### config.mk
export PLATFORM = asap7
export DESIGN_NAME = serial_register_reader_flat
export DESIGN_NICKNAME = d
export VERILOG_FILES = /design/src/rtl/serial_register_reader_if.sv /design/src/rtl/serial_register_reader.sv /design/src/flat_wrapper.sv
export SDC_FILE = /design/constraint.sdc
export NUM_CORES = 1
export LEC_CHECK = 0
export ABC_AREA = 1
export BUFFER_PORTS_ARGS = -buffer_cell BUFx2_ASAP7_75t_R
export CELL_PAD_IN_SITES_DETAIL_PLACEMENT = 1
export CELL_PAD_IN_SITES_GLOBAL_PLACEMENT = 1
export CORE_UTILIZATION = 46
export CORNER = TC
export DETAILED_ROUTE_END_ITERATION = 10
export PLACE_DENSITY_LB_ADDON = 0.15
export SYNTH_ARGS = -nofsm -noshare
export SYNTH_HDL_FRONTEND = slang
export SYNTH_SLANG_ARGS = --single-unit
### constraint.sdc
# times in ps, capacitances in fF
create_clock -name clk -period 560 [get_ports clk]
set_input_delay 84 -clock clk [delete_from_list [all_inputs] [get_ports clk]]
set_output_delay 84 -clock clk [all_outputs]
set_load 2 [all_outputs]
### src/rtl/serial_register_reader_if.sv
// Handshake/bus bundle for serial_register_reader.
//   load_req/data_in/load_ack : snapshot request side
//   out_bit/out_valid/out_ready/out_last : serial stream side
//   busy : reader is streaming a frame
// Modports: slave = the reader itself, master = whoever drives requests and
// consumes the stream.
interface serial_register_reader_if #(
  parameter int WIDTH = 8
);
  logic             load_req;
  logic [WIDTH-1:0] data_in;
  logic             load_ack;
  logic             busy;
  logic             out_bit;
  logic             out_valid;
  logic             out_ready;
  logic             out_last;

  modport slave (
    input  load_req, data_in, out_ready,
    output load_ack, busy, out_bit, out_valid, out_last
  );

  modport master (
    output load_req, data_in, out_ready,
    input  load_ack, busy, out_bit, out_valid, out_last
  );
endinterface

### src/rtl/serial_register_reader.sv
// serial_register_reader
// Snapshots a WIDTH-bit parallel register on request and streams it out one
// bit per beat, LSB first, over a valid/ready handshake. The upstream register
// is free again as soon as load_ack pulses.
//
// Ports:
//   clk   : rising-edge clock
//   reset : asynchronous, active-low; clears all state
//   bus   : serial_register_reader_if.slave (load_req, data_in, load_ack,
//           busy, out_bit, out_valid, out_ready, out_last)
//
// Build option: SERIAL_READER_PARITY_EN appends an even-parity beat (XOR of
// the snapshot) after the WIDTH data beats; out_last then marks that beat.
//
// state | meaning
// IDLE  | waiting for load_req; all outputs low
// SHIFT | offering shreg[0]; advances on out_valid & out_ready
module serial_register_reader #(
  parameter int WIDTH = 8,
  parameter int CNT_W = $clog2(WIDTH + 2)
) (
  input logic                     clk,
  input logic                     reset,
  serial_register_reader_if.slave bus
);

`ifdef SERIAL_READER_PARITY_EN
  localparam int BEATS = WIDTH + 1;
`else
  localparam int BEATS = WIDTH;
`endif
  localparam logic [CNT_W-1:0] LAST_CNT = CNT_W'(BEATS - 1);

  typedef enum logic {IDLE, SHIFT} state_t;

  state_t           state, state_nxt;
  logic [BEATS-1:0] shreg;
  logic [CNT_W-1:0] cnt;
  logic             load_ack_q;
  logic             in_shift;
  logic             last_beat;
  logic             load_fire;
  logic             beat_fire;

  assign in_shift  = (state == SHIFT);
  assign last_beat = in_shift && (cnt == LAST_CNT);
  assign load_fire = (state == IDLE) && bus.load_req;
  assign beat_fire = in_shift && bus.out_ready;

  always_comb begin
    state_nxt = state;
    case (state)
      IDLE:    if (bus.load_req) state_nxt = SHIFT;
      SHIFT:   if (bus.out_ready && last_beat) state_nxt = IDLE;
      default: state_nxt = IDLE;
    endcase
  end

  always_ff @(posedge clk or negedge reset) begin
    if (!reset) state <= IDLE;
    else        state <= state_nxt;
  end

  // Parity (when enabled) rides in the top bit of the shift register so the
  // extra beat falls out of the normal right shift.
  always_ff @(posedge clk or negedge reset) begin
    if (!reset) begin
      shreg      <= '0;
      cnt        <= '0;
      load_ack_q <= 1'b0;
    end else begin
      load_ack_q <= load_fire;
      if (load_fire) begin
`ifdef SERIAL_READER_PARITY_EN
        shreg <= {^bus.data_in, bus.data_in};
`else
        shreg <= bus.data_in;
`endif
        cnt   <= '0;
      end else if (beat_fire) begin
        shreg <= {1'b0, shreg[BEATS-1:1]};
        cnt   <= cnt + 1'b1;
      end
    end
  end

  // Outputs decode straight from registered state so an async reset drops
  // them without waiting for an edge.
  assign bus.load_ack  = load_ack_q;
  assign bus.busy      = in_shift;
  assign bus.out_valid = in_shift;
  assign bus.out_bit   = in_shift & shreg[0];
  assign bus.out_last  = last_beat;

endmodule

### src/flat_wrapper.sv
// flat-port wrapper written by rule: the top's interface ports become plain ports
module serial_register_reader_flat 
#(
  parameter int WIDTH = 8,
  parameter int CNT_W = $clog2(WIDTH + 2)
)
  (clk, reset, bus_load_req, bus_data_in, bus_out_ready, bus_load_ack, bus_busy, bus_out_bit, bus_out_valid, bus_out_last);
  serial_register_reader_if #(.WIDTH(WIDTH)) bus_i ();
  input logic clk;
  input logic reset;
  input wire logic [$bits(bus_i.load_req)-1:0] bus_load_req;
  input wire logic [$bits(bus_i.data_in)-1:0] bus_data_in;
  input wire logic [$bits(bus_i.out_ready)-1:0] bus_out_ready;
  output wire logic [$bits(bus_i.load_ack)-1:0] bus_load_ack;
  output wire logic [$bits(bus_i.busy)-1:0] bus_busy;
  output wire logic [$bits(bus_i.out_bit)-1:0] bus_out_bit;
  output wire logic [$bits(bus_i.out_valid)-1:0] bus_out_valid;
  output wire logic [$bits(bus_i.out_last)-1:0] bus_out_last;
  assign bus_i.load_req = bus_load_req;
  assign bus_i.data_in = bus_data_in;
  assign bus_i.out_ready = bus_out_ready;
  assign bus_load_ack = bus_i.load_ack;
  assign bus_busy = bus_i.busy;
  assign bus_out_bit = bus_i.out_bit;
  assign bus_out_valid = bus_i.out_valid;
  assign bus_out_last = bus_i.out_last;
  serial_register_reader #(.WIDTH(WIDTH), .CNT_W(CNT_W)) u_core (.clk(clk), .reset(reset), .bus(bus_i));
endmodule
==> results of run 1 <==
-- final cells by class --
type / instances / area (µm²)
fillers: 187 / 9.81
tie cells: 14 / 0.612
repair buffers: 16 / 1.17
flip-flops and latches: 14 / 5.31
inverters: 12 / 0.583
well taps: 36 / 1.05
clock buffers: 3 / 0.219
multi-input cells: 48 / 5.13
-- kinds of logic after synthesis --
family / count (synthesis) / synth area share
AND/OR/NAND/NOR: 27 / 0.237
AO/OA/AOI/OAI: 20 / 0.205
flip-flops: 14 / 0.472
buffers and inverters: 14 / 0.0687
XOR/XNOR: 1 / 0.0142
other: 1 / 0.00389
-- per-layer routing --
metal  track usage  vias up  wire length [µm]
M4          0.0230       15                16
M1               -      287                 -
M6               0        0                 0
M7               0        -                 0
M2           0.126      391                78
M3          0.0957       37                87
M5          0.0296        0                10
-- flip-flops by register name (all words and copies together) (netlist names) --
register,cells
u_core.bus.busy,1
u_core.cnt,4
u_core.bus.load_ack,1
u_core.shreg,8
-- worst max-delay path by stage --
stage,startpoint,endpoint,slack (ps),cells after the start
3_3_place_gp,bus_load_req,u_core.shreg[5]$_DFFE_PN0P_,309,6
6_report,u_core.cnt[0]$_DFFE_PN0P_,bus_out_last,268,3
4_1_cts,u_core.cnt[0]$_DFFE_PN0P_,bus_out_last,267,3
2_1_floorplan,u_core.bus.busy$_DFF_PN0_,bus_out_last,337,2
5_1_grt,u_core.cnt[0]$_DFFE_PN0P_,bus_out_last,263,3
3_5_place_dp,bus_load_req,u_core.shreg[5]$_DFFE_PN0P_,306,6
-- power groups by stage --
| stage | Sequential, W | Combinational [W] | Clock (W) |
|---|---|---|---|
| CTS | 0.0000537 | 0.0000579 | 0.0000148 |
| global route | 0.0000544 | 0.0000608 | 0.0000157 |
| detailed placement | 0.0000546 | 0.0000576 | 0 |
| global placement | 0.0000540 | 0.0000568 | 0 |
| finish | 0.0000536 | 0.0000575 | 0.0000144 |
| floorplan | 0.0000530 | 0.0000495 | 0 |
-- stage by stage --
step / utilization / area (µm²) / total power (W) / hold slack [ps]
floorplan: - / 11.8 / 0.000102 / 53.2
global placement: 0.580 / 13.9 / 0.000111 / 55.2
detailed placement: 0.580 / 13.9 / 0.000112 / 55.2
CTS: 0.589 / 14.1 / 0.000126 / 41.7
global route: 0.589 / 14.1 / 0.000131 / 41.5
finish: 0.589 / 14.1 / 0.000125 / 41.7
-- cell usage after synthesis, drive strengths merged --
master and n:
AND2 2, OAI21 8, AOI22 1, DFFASRHQN 14, INV 12, AOI21 2
AND3 1, NOR2 11, BUF 2, OR2 1, NAND3 1, AO21 1
OA21 6, TIEHI 1, XNOR2 1, OAI22 2, NAND2 11
==> metrics.md, run 1 <==
| Metric | Value |
|---|---|
| Status | `finished, final reports clean` |
| ANT nets after route | `0` |
| Slowest CP cell | `DFFASRHQNx1` |
| Global-route wire length before repair | `330 µm` |
| Top-area cell type share of the netlist area | `0.472` |
| Synth Warn # | `1` |
| Routed WL | `approximately 190 µm` |
| Hold crit path type | `primary input to async pin` |
| Hold-fix buffer count after cts | `0` |
| Worst path required time | `476 ps` |
| Slew Viols, Final | `0` |
| Worst slew pin tran | `86.0 ps` |
| Post-CTS Setup Bufs | `0` |
| DR WL/cell | `about 1.3 µm` |
| Slew headroom | `0.731` |
| Unrepaired setup endpoints after global routing | `no` |
| Synth area leader | `DFFASRHQNx1` |
| CP Capture Type | `output pin` |
| Yosys reg bits | `14` |
| CTS Buf Count | `3` |
| Startpoint Class | `flop` |
| Synth Cell Area | `about 11 µm²` |
| Post-place setup slack | `306 ps` |
| WP data arrival | `approximately 210 ps` |
| Seq pwr share | `0.427` |
| Clock buffer depth | `2` |
| Final period utilization | `0.521` |
| Die ar. | `48.2 µm²` |
| Area grow syn2layout | `25.0%` |
| Starting density of the core | `0.471` |
| Syn Inst Count | `77` |
| Fin. Hold Viols | `0` |
| WP buf/inv | `1` |
| Die X | `6.95 µm` |
| Cells along the critical path | `NOR2x1 > AND3x1 > BUFx2` |
| Total gr overflow | `0` |
| Clk root buf | `BUFx2` |
| Clock power frac | `0.114` |
| Clock Latency Late Sink | `41 ps` |
| Comb pwr share | `0.458` |
| Drt pass-1 iters | `2` |
| Clk_skew | `2.76 ps` |
| Die Height | `6.95 µm` |
| DR iter-0 viols | `19` |
| CTS tree | `built` |
| Top post-synthesis cells by area | `DFFASRHQNx1 (47%), OAI21x1 (8.3%), NOR2x1 (7.8%), NAND2x1 (6.2%), OA21x2 (5.4%)` |
| Syn Area/Cell | `0.146 µm²` |
| Max-cap violations | `0` |
| Cts repair resizes | `0` |
| NetSw | `0.0000510 W` |
| FP Rows | `18` |
| Reg2reg start | `u_core.bus.busy$_DFF_PN0_` |
| H-Tree Depth | `1` |
| Port Buffer Count | `16` |
| Count of boundary I/O pins | `17` |
| Most frequent cells in the layout | `BUFx2 (19), DFFASRHQNx1 (14), TIEHIx1 (14)` |
| Critical path's largest stage delay | `80 ps` |
| CTS clk-pin slew, worst paths | `24 ps` |
| Core ar. | `23.9 µm²` |
| Internal Pwr Total | `0.0000744 W` |
| Unique masters post-synth | `21` |
| Fmax | `approximately 3400 MHz` |
| Tmin final | `292 ps` |
| CP Max Fanout | `4` |
| Largest net degree at the start of global routing | `15` |
| LEAKAGE | `approximately 9 nW` |
| Sink Count | `14` |
| Cell Count, Final, Fillers Out | `143` |
| Reg2reg end | `u_core.shreg[6]$_DFFE_PN0P_` |
| Placed Instances | `140` |
| Final setup fails | `0` |
| Post-DP HPWL | `156 µm` |
| Setup ws final | `268 ps` |
| Antenna cells | `0` |
| Via density per instance | `5.10` |
| R2r worst-path depth | `5` |
| Final nets | `between 100 and 150` |
| R2R Setup Slk | `312 ps` |
| Fraction of layout cells with a size suffix above 1 | `0.327` |
| TNS Setup | `0 ps` |
| Worst setup path class | `flop to output pin` |
| Vias in the first global route | `~720` |
| All-Layer GR Usage | `0.0549` |
| Vias | `730` |
| VDD IR max | `2.86 mV` |
| Seq/Total Area, Yosys | `0.472` |
| Switching Share | `0.407` |
| Crit path max-delay family | `flip-flops` |
| Cell Pwr Density | `between 8000 and 9000 nW/µm²` |
| DR DRC count | `0` |
| RePlAce Congestion | `0.480` |
| Most common cell after layout, fill and taps aside | `BUFx2` |
No activity file was read; power rests on OpenSTA's default activity.
==> run 2, diff against run 1 <==
--- a/config.mk
+++ b/config.mk
@@ -9,7 +9,7 @@
 export BUFFER_PORTS_ARGS = -buffer_cell BUFx2_ASAP7_75t_R
 export CELL_PAD_IN_SITES_DETAIL_PLACEMENT = 1
 export CELL_PAD_IN_SITES_GLOBAL_PLACEMENT = 1
-export CORE_UTILIZATION = 46
+export CORE_UTILIZATION = 43
 export CORNER = TC
 export DETAILED_ROUTE_END_ITERATION = 10
 export PLACE_DENSITY_LB_ADDON = 0.15
==> constraint.sdc (replaced) <==
# times in ps, capacitances in fF
create_clock -name clk -period 280 [get_ports clk]
set_input_delay 42 -clock clk [delete_from_list [all_inputs] [get_ports clk]]
set_output_delay 42 -clock clk [all_outputs]
set_load 2 [all_outputs]
==> metrics.md, run 2 (synthesized netlist as in run 1, its figures left out) <==
| Metric | Value |
|---|---|
| Status | `finished, final reports clean (unchanged)` |
| Placed Instances | `141 (was 140)` |
| CTS tree | `built (unchanged)` |
| DR WL/cell | `1.30 µm (was 1.34 µm)` |
| Fmax | `4020 MHz` |
| Sink Count | `14 (unchanged)` |
| Reg2reg start | `u_core.bus.busy$_DFF_PN0_ (unchanged)` |
| Unrepaired setup endpoints after global routing | `no (unchanged)` |
| Fillcell total | `182 (was 187)` |
| Cells along the critical path | `NOR2x1 > AND3x1 > BUFx2 (unchanged)` |
| Final nets | `123 (was 121)` |
| CTS Buf Count | `3 (unchanged)` |
| Clock buffer depth | `2 (unchanged)` |
| Slowest CP cell | `DFFASRHQNx1 (unchanged)` |
| RePlAce Congestion | `0.480 (about the same)` |
| Vias in the first global route | `747 (was 723)` |
| LEAKAGE | `9.53 nW (was 9.02 nW)` |
| Fraction of layout cells with a size suffix above 1 | `0.345 (was 0.327)` |
| VDD IR max | `5.41 mV (was 2.86 mV)` |
| Largest net degree at the start of global routing | `15 (unchanged)` |
| Clk_skew | `3.04 ps (was 2.76 ps)` |
| Starting density of the core | `0.456 (was 0.471)` |
| Core ar. | `24.7 µm² (was 23.9 µm²)` |
| CP Max Fanout | `4 (unchanged)` |
| Worst slew pin tran | `69.3 ps (was 86.0 ps)` |
| Slew Viols, Final | `0 (unchanged)` |
| FP Rows | `18 (unchanged)` |
| Final setup fails | `0 (unchanged)` |
| Post-DP HPWL | `154 µm (was 156 µm)` |
| Die X | `7.12 µm (was 6.95 µm)` |
| GRT M2 Usage | `0.119 (was 0.126)` |
| TNS Setup | `0 ps (unchanged)` |
| Drt pass-1 iters | `2 (unchanged)` |
| CP Capture Type | `output pin (unchanged)` |
| Most common cell after layout, fill and taps aside | `BUFx2 (unchanged)` |
| DR iter-0 viols | `19 (unchanged)` |
| Clk root buf | `BUFx2 (unchanged)` |
| Vias | `727 (was 730)` |
| GRT M4 Usage | `0.0175 (was 0.0230)` |
| Global Route M3 Usage | `0.0981 (was 0.0957)` |
| Final period utilization | `0.888` |
| Critical path's largest stage delay | `79 ps (was 80 ps)` |
| CTS clk-pin slew, worst paths | `27 ps (was 24 ps)` |
| Hold_ws | `13.4 ps (was 41.7 ps)` |
| DR DRC count | `0 (unchanged)` |
| Fin. Hold Viols | `0 (unchanged)` |
| Cell Pwr Density | `18300 nW/µm² (was 8920 nW/µm²)` |
| Cell Count, Final, Fillers Out | `146 (was 143)` |
| Worst path required time | `238 ps (was 476 ps)` |
| ANT nets after route | `0 (unchanged)` |
| Setup crit start | `u_core.cnt[0]$_DFFE_PN0P_ (unchanged)` |
| Port Buffer Count | `16 (unchanged)` |
| H-Tree Depth | `1 (unchanged)` |
| Tmin final | `249 ps` |
| Max-cap violations | `0 (unchanged)` |
| Count of boundary I/O pins | `17 (unchanged)` |
| Die Height | `7.12 µm (was 6.95 µm)` |
| Max FFs per register | `8 (unchanged)` |
| Die ar. | `50.6 µm² (was 48.2 µm²)` |
| Slew headroom | `0.783 (was 0.731)` |
| Most frequent cells in the layout | `BUFx2 (20), DFFASRHQNx1 (14), TIEHIx1 (14) (was BUFx2 (19), DFFASRHQNx1 (14), TIEHIx1 (14))` |
| Global-route wire length before repair | `331 µm (was 330 µm)` |
| Cts repair resizes | `0 (unchanged)` |
| Largest regs | `u_core.shreg: 8 flops, u_core.cnt: 4 flops (unchanged)` |
| Total gr overflow | `0 (unchanged)` |
| Multi-input logic area | `5.13 µm² (unchanged)` |
| Busiest grt layer | `M2 (unchanged)` |
| Hold crit path type | `primary input to async pin (unchanged)` |
| Startpoint Class | `flop (unchanged)` |
| Area grow syn2layout | `28.0% (was 25.0%)` |
| Reg area | `5.31 µm² (unchanged)` |
| Largest Register | `u_core.shreg (unchanged)` |
| Antenna cells | `0 (unchanged)` |
| Power Total | `0.000264 W (was 0.000125 W)` |
| Routed WL | `190 µm (was 192 µm)` |
| All-Layer GR Usage | `0.0525 (was 0.0549)` |
| Clock Latency Late Sink | `41 ps (about the same)` |
| WP data arrival | `207 ps (was 208 ps)` |
| Worst setup path class | `flop to output pin (unchanged)` |
| Via density per instance | `4.98 (was 5.10)` |
[run 2: cell type report]
cell class	count	area share
Clock buffer	4	0.0273
Inverter	12	0.0405
Multi-Input combinational cell	48	0.356
Sequential cell	14	0.368
Tap cell	36	0.0729
Tie cell	14	0.0425
Timing Repair Buffer	18	0.0921
[run 2: final timing paths]
| kind | endpoint | slack (ps) | depth (start not counted) |
|---|---|---|---|
| max | bus_out_last | 31 | 3 |
| min reg2reg | u_core.shreg[1]$_DFFE_PN0P_ | 55 | 1 |
| min | u_core.cnt[2]$_DFFE_PN0P_ | 13 | 2 |
| max reg2reg | u_core.shreg[3]$_DFFE_PN0P_ | 57 | 5 |
| max in group asynchronous | u_core.shreg[3]$_DFFE_PN0P_ | 245 | 2 |
| min in group clk | u_core.shreg[7]$_DFFE_PN0P_ | 16 | 3 |
[run 2: where the power goes]
group          switching, W   total, W  internal [W]
Combinational     0.0000646   0.000116     0.0000512
Clock             0.0000188  0.0000417     0.0000229
Sequential        0.0000189   0.000106     0.0000872
Total              0.000102   0.000264      0.000161
[run 2: stage by stage]
stage | utilization | setup WS (ps) | instance area (µm²)
floorplan | - | 72.9 | 11.8
detailed placement | 0.565 | 60.5 | 13.9
global route | 0.584 | 24.7 | 14.4
CTS | 0.584 | 29.6 | 14.4
finish | 0.584 | 31.3 | 14.4
global placement | 0.565 | 65.7 | 13.9
[run 2: timing repair]
| item | in CTS | in global routing |
|---|---|---|
| hold buffers | 1 | 0 |
| setup buffers | 0 | 0 |
| endpoints found under the hold margin | 5 | 0 |
[run 2: worst max-delay path: cells and delay by family (launching register included)]
| family | cells | cell delay [ps] |
|---|---|---|
| DFF | 1 | 79 |
| and+or+nand+nor | 2 | 63 |
| buffers and inverters | 1 | 21 |
[run 2: metal layers]
metal,vias up,routed length (µm)
M3,25,89
M4,11,12
M5,0,8
M7,-,0
M6,0,0
M1,292,-
M2,399,80
==> run 3, diff against run 2 <==
--- a/config.mk
+++ b/config.mk
@@ -6,12 +6,12 @@
 export NUM_CORES = 1
 export LEC_CHECK = 0
 export ABC_AREA = 1
-export BUFFER_PORTS_ARGS = -buffer_cell BUFx2_ASAP7_75t_R
 export CELL_PAD_IN_SITES_DETAIL_PLACEMENT = 1
 export CELL_PAD_IN_SITES_GLOBAL_PLACEMENT = 1
-export CORE_UTILIZATION = 43
+export CORE_UTILIZATION = 48
 export CORNER = TC
 export DETAILED_ROUTE_END_ITERATION = 10
+export DONT_BUFFER_PORTS = 1
 export PLACE_DENSITY_LB_ADDON = 0.15
 export SYNTH_ARGS = -nofsm -noshare
 export SYNTH_HDL_FRONTEND = slang
==> metrics.md, run 3 (synthesized netlist as in run 1, its figures left out) <==
| Metric | Value |
|---|---|
| Status | `finished, final reports clean (unchanged)` |
| Tmin final | `239 ps (was 249 ps)` |
| WP buf/inv | `1 (unchanged)` |
| Area grow syn2layout | `17.5% (was 28.0%)` |
| FP Rows | `17 (was 18)` |
| Fmax | `4190 MHz (was 4020 MHz)` |
| Largest regs | `u_core.shreg: 8 flops, u_core.cnt: 4 flops (unchanged)` |
| Largest Register | `u_core.shreg (unchanged)` |
| Die Height | `6.84 µm (was 7.12 µm)` |
| RePlAce Congestion | `0.479 (was 0.480)` |
| Slew Viols, Final | `0 (unchanged)` |
| DR DRC count | `0 (unchanged)` |
| Fillcell total | `167 (was 182)` |
| CTS clk-pin slew, worst paths | `23 ps (was 27 ps)` |
| CTS tree | `built (unchanged)` |
| Startpoint Class | `flop (unchanged)` |
| Crit path max-delay family | `flip-flops (unchanged)` |
| Most frequent cells in the layout | `DFFASRHQNx1 (14), TIEHIx1 (14), INVx1 (10), NOR2x1 (10) (was BUFx2 (20), DFFASRHQNx1 (14), TIEHIx1 (14))` |
| Cells along the critical path | `INVx3 > AND3x1 (was NOR2x1 > AND3x1 > BUFx2)` |
| ANT nets after route | `0 (unchanged)` |
| Via density per instance | `5.33 (was 4.98)` |
| Clock buffer depth | `2 (unchanged)` |
| CP Max Fanout | `5 (was 4)` |
| Routed WL | `186 µm (was 190 µm)` |
| Starting density of the core | `0.510 (was 0.456)` |
| CP Capture Type | `output pin (unchanged)` |
| Largest net degree at the start of global routing | `15 (unchanged)` |
| DR iter-0 viols | `6 (was 19)` |
| Vias | `693 (was 727)` |
| H-Tree Depth | `1 (unchanged)` |
| All-Layer GR Usage | `0.0556 (was 0.0525)` |
| Sink Count | `14 (unchanged)` |
| Clk_skew | `2.54 ps (was 3.04 ps)` |
| Count of boundary I/O pins | `17 (unchanged)` |
| Max-cap violations | `0 (unchanged)` |
| Die X | `6.84 µm (was 7.12 µm)` |
| LEAKAGE | `8.18 nW (was 9.53 nW)` |
| Final period utilization | `0.852 (was 0.888)` |
| Area after DPL | `12.7 µm² (was 13.9 µm²)` |
| Clk root buf | `BUFx2 (unchanged)` |
| Antenna cells | `0 (unchanged)` |
| Reg area | `5.31 µm² (unchanged)` |
| Max FFs per register | `8 (unchanged)` |
| Core ar. | `22.1 µm² (was 24.7 µm²)` |
| Multi-input logic area | `5.13 µm² (unchanged)` |
| Fin. Hold Viols | `0 (unchanged)` |
| Fraction of layout cells with a size suffix above 1 | `0.250 (was 0.345)` |
| Unrepaired setup endpoints after global routing | `no (unchanged)` |
| WP data arrival | `197 ps (was 207 ps)` |
| Design Area, Final | `13.2 µm² (was 14.4 µm²)` |
| Total gr overflow | `0 (unchanged)` |
| TNS Setup | `0 ps (unchanged)` |
| Worst path required time | `238 ps (about the same)` |
| Cell Pwr Density | `18300 nW/µm² (about the same)` |
| VDD IR max | `4.64 mV (was 5.41 mV)` |
| Slew headroom | `0.788 (was 0.783)` |
| Worst slew pin tran | `67.8 ps (was 69.3 ps)` |
| Slowest CP cell | `DFFASRHQNx1 (unchanged)` |
| Critical path's largest stage delay | `87 ps (was 79 ps)` |
| Vias in the first global route | `732 (was 747)` |
| Clock Latency Late Sink | `41 ps (about the same)` |
| DR WL/cell | `1.43 µm (was 1.30 µm)` |
| Post-DP HPWL | `155 µm (was 154 µm)` |
| Setup ws final | `41.5 ps (was 31.3 ps)` |
| Global-route wire length before repair | `335 µm (was 331 µm)` |
| Worst setup path class | `flop to output pin (unchanged)` |
| Die ar. | `46.8 µm² (was 50.6 µm²)` |
| Port Buffer Count | `0 (was 16)` |
| Post-Route Utilization | `0.599 (was 0.584)` |
| Hold_ws | `2.38 ps (was 13.4 ps)` |
| Post-CTS Setup Bufs | `0 (unchanged)` |
| CTS Buf Count | `3 (unchanged)` |
| Drt pass-1 iters | `2 (unchanged)` |
| Post-place setup slack | `48.4 ps (was 60.5 ps)` |
| Final nets | `110 (was 123)` |
| Final setup fails | `0 (unchanged)` |
| Hold crit path type | `primary input to flop (was primary input to async pin)` |
run 3: layout make-up:
class / count / area share
well taps: 34 / 0.0750
flip-flops and latches: 14 / 0.401
tie cells: 14 / 0.0463
multi-input cells: 48 / 0.388
repair buffers: 5 / 0.0287
clock buffers: 3 / 0.0165
inverters: 12 / 0.0441
run 3: path summary, 6_finish.rpt:
path / start / end / slack, ps / depth (start not counted)
min reg2reg: u_core.cnt[3]$_DFFE_PN0P_ / u_core.cnt[3]$_DFFE_PN0P_ / 55 / 1
max in group asynchronous: reset / u_core.shreg[3]$_DFFE_PN0P_ / 245 / 2
max: u_core.bus.busy$_DFF_PN0_ / bus_out_last / 41 / 2
min in group asynchronous: reset / u_core.cnt[0]$_DFFE_PN0P_ / 15 / 2
min: bus_data_in[4] / u_core.shreg[4]$_DFFE_PN0P_ / 2 / 2
max reg2reg: u_core.bus.busy$_DFF_PN0_ / u_core.shreg[5]$_DFFE_PN0P_ / 49 / 5
run 3: through the flow:
stage	instances	power, W
floorplan	90	0.000205
global placement	123	0.000212
detailed placement	123	0.000214
CTS	130	0.000244
global route	130	0.000252
finish	130	0.000242
run 3: repair_timing:
item / 4_1_cts / 5_1_grt
hold buffers: 4 / 0
endpoints found under the hold margin: 16 / 0
gates resized for setup: 0 / 0
endpoints found under the setup margin: 0 / 0
run 3: routing by layer:
metal	vias to the layer above	routed length [µm]	track usage
M7	-	0	0
M6	0	0	0
M5	0	10	0.0298
M4	13	18	0.0240
M3	43	87	0.102
M2	372	70	0.119
M1	265	-	-
run 3: report_power, final:
group          internal (W)  total [W]  switching, W
Clock             0.0000111  0.0000282     0.0000170
Sequential        0.0000873   0.000106     0.0000190
Combinational     0.0000449   0.000108     0.0000627
Total              0.000143   0.000242     0.0000988
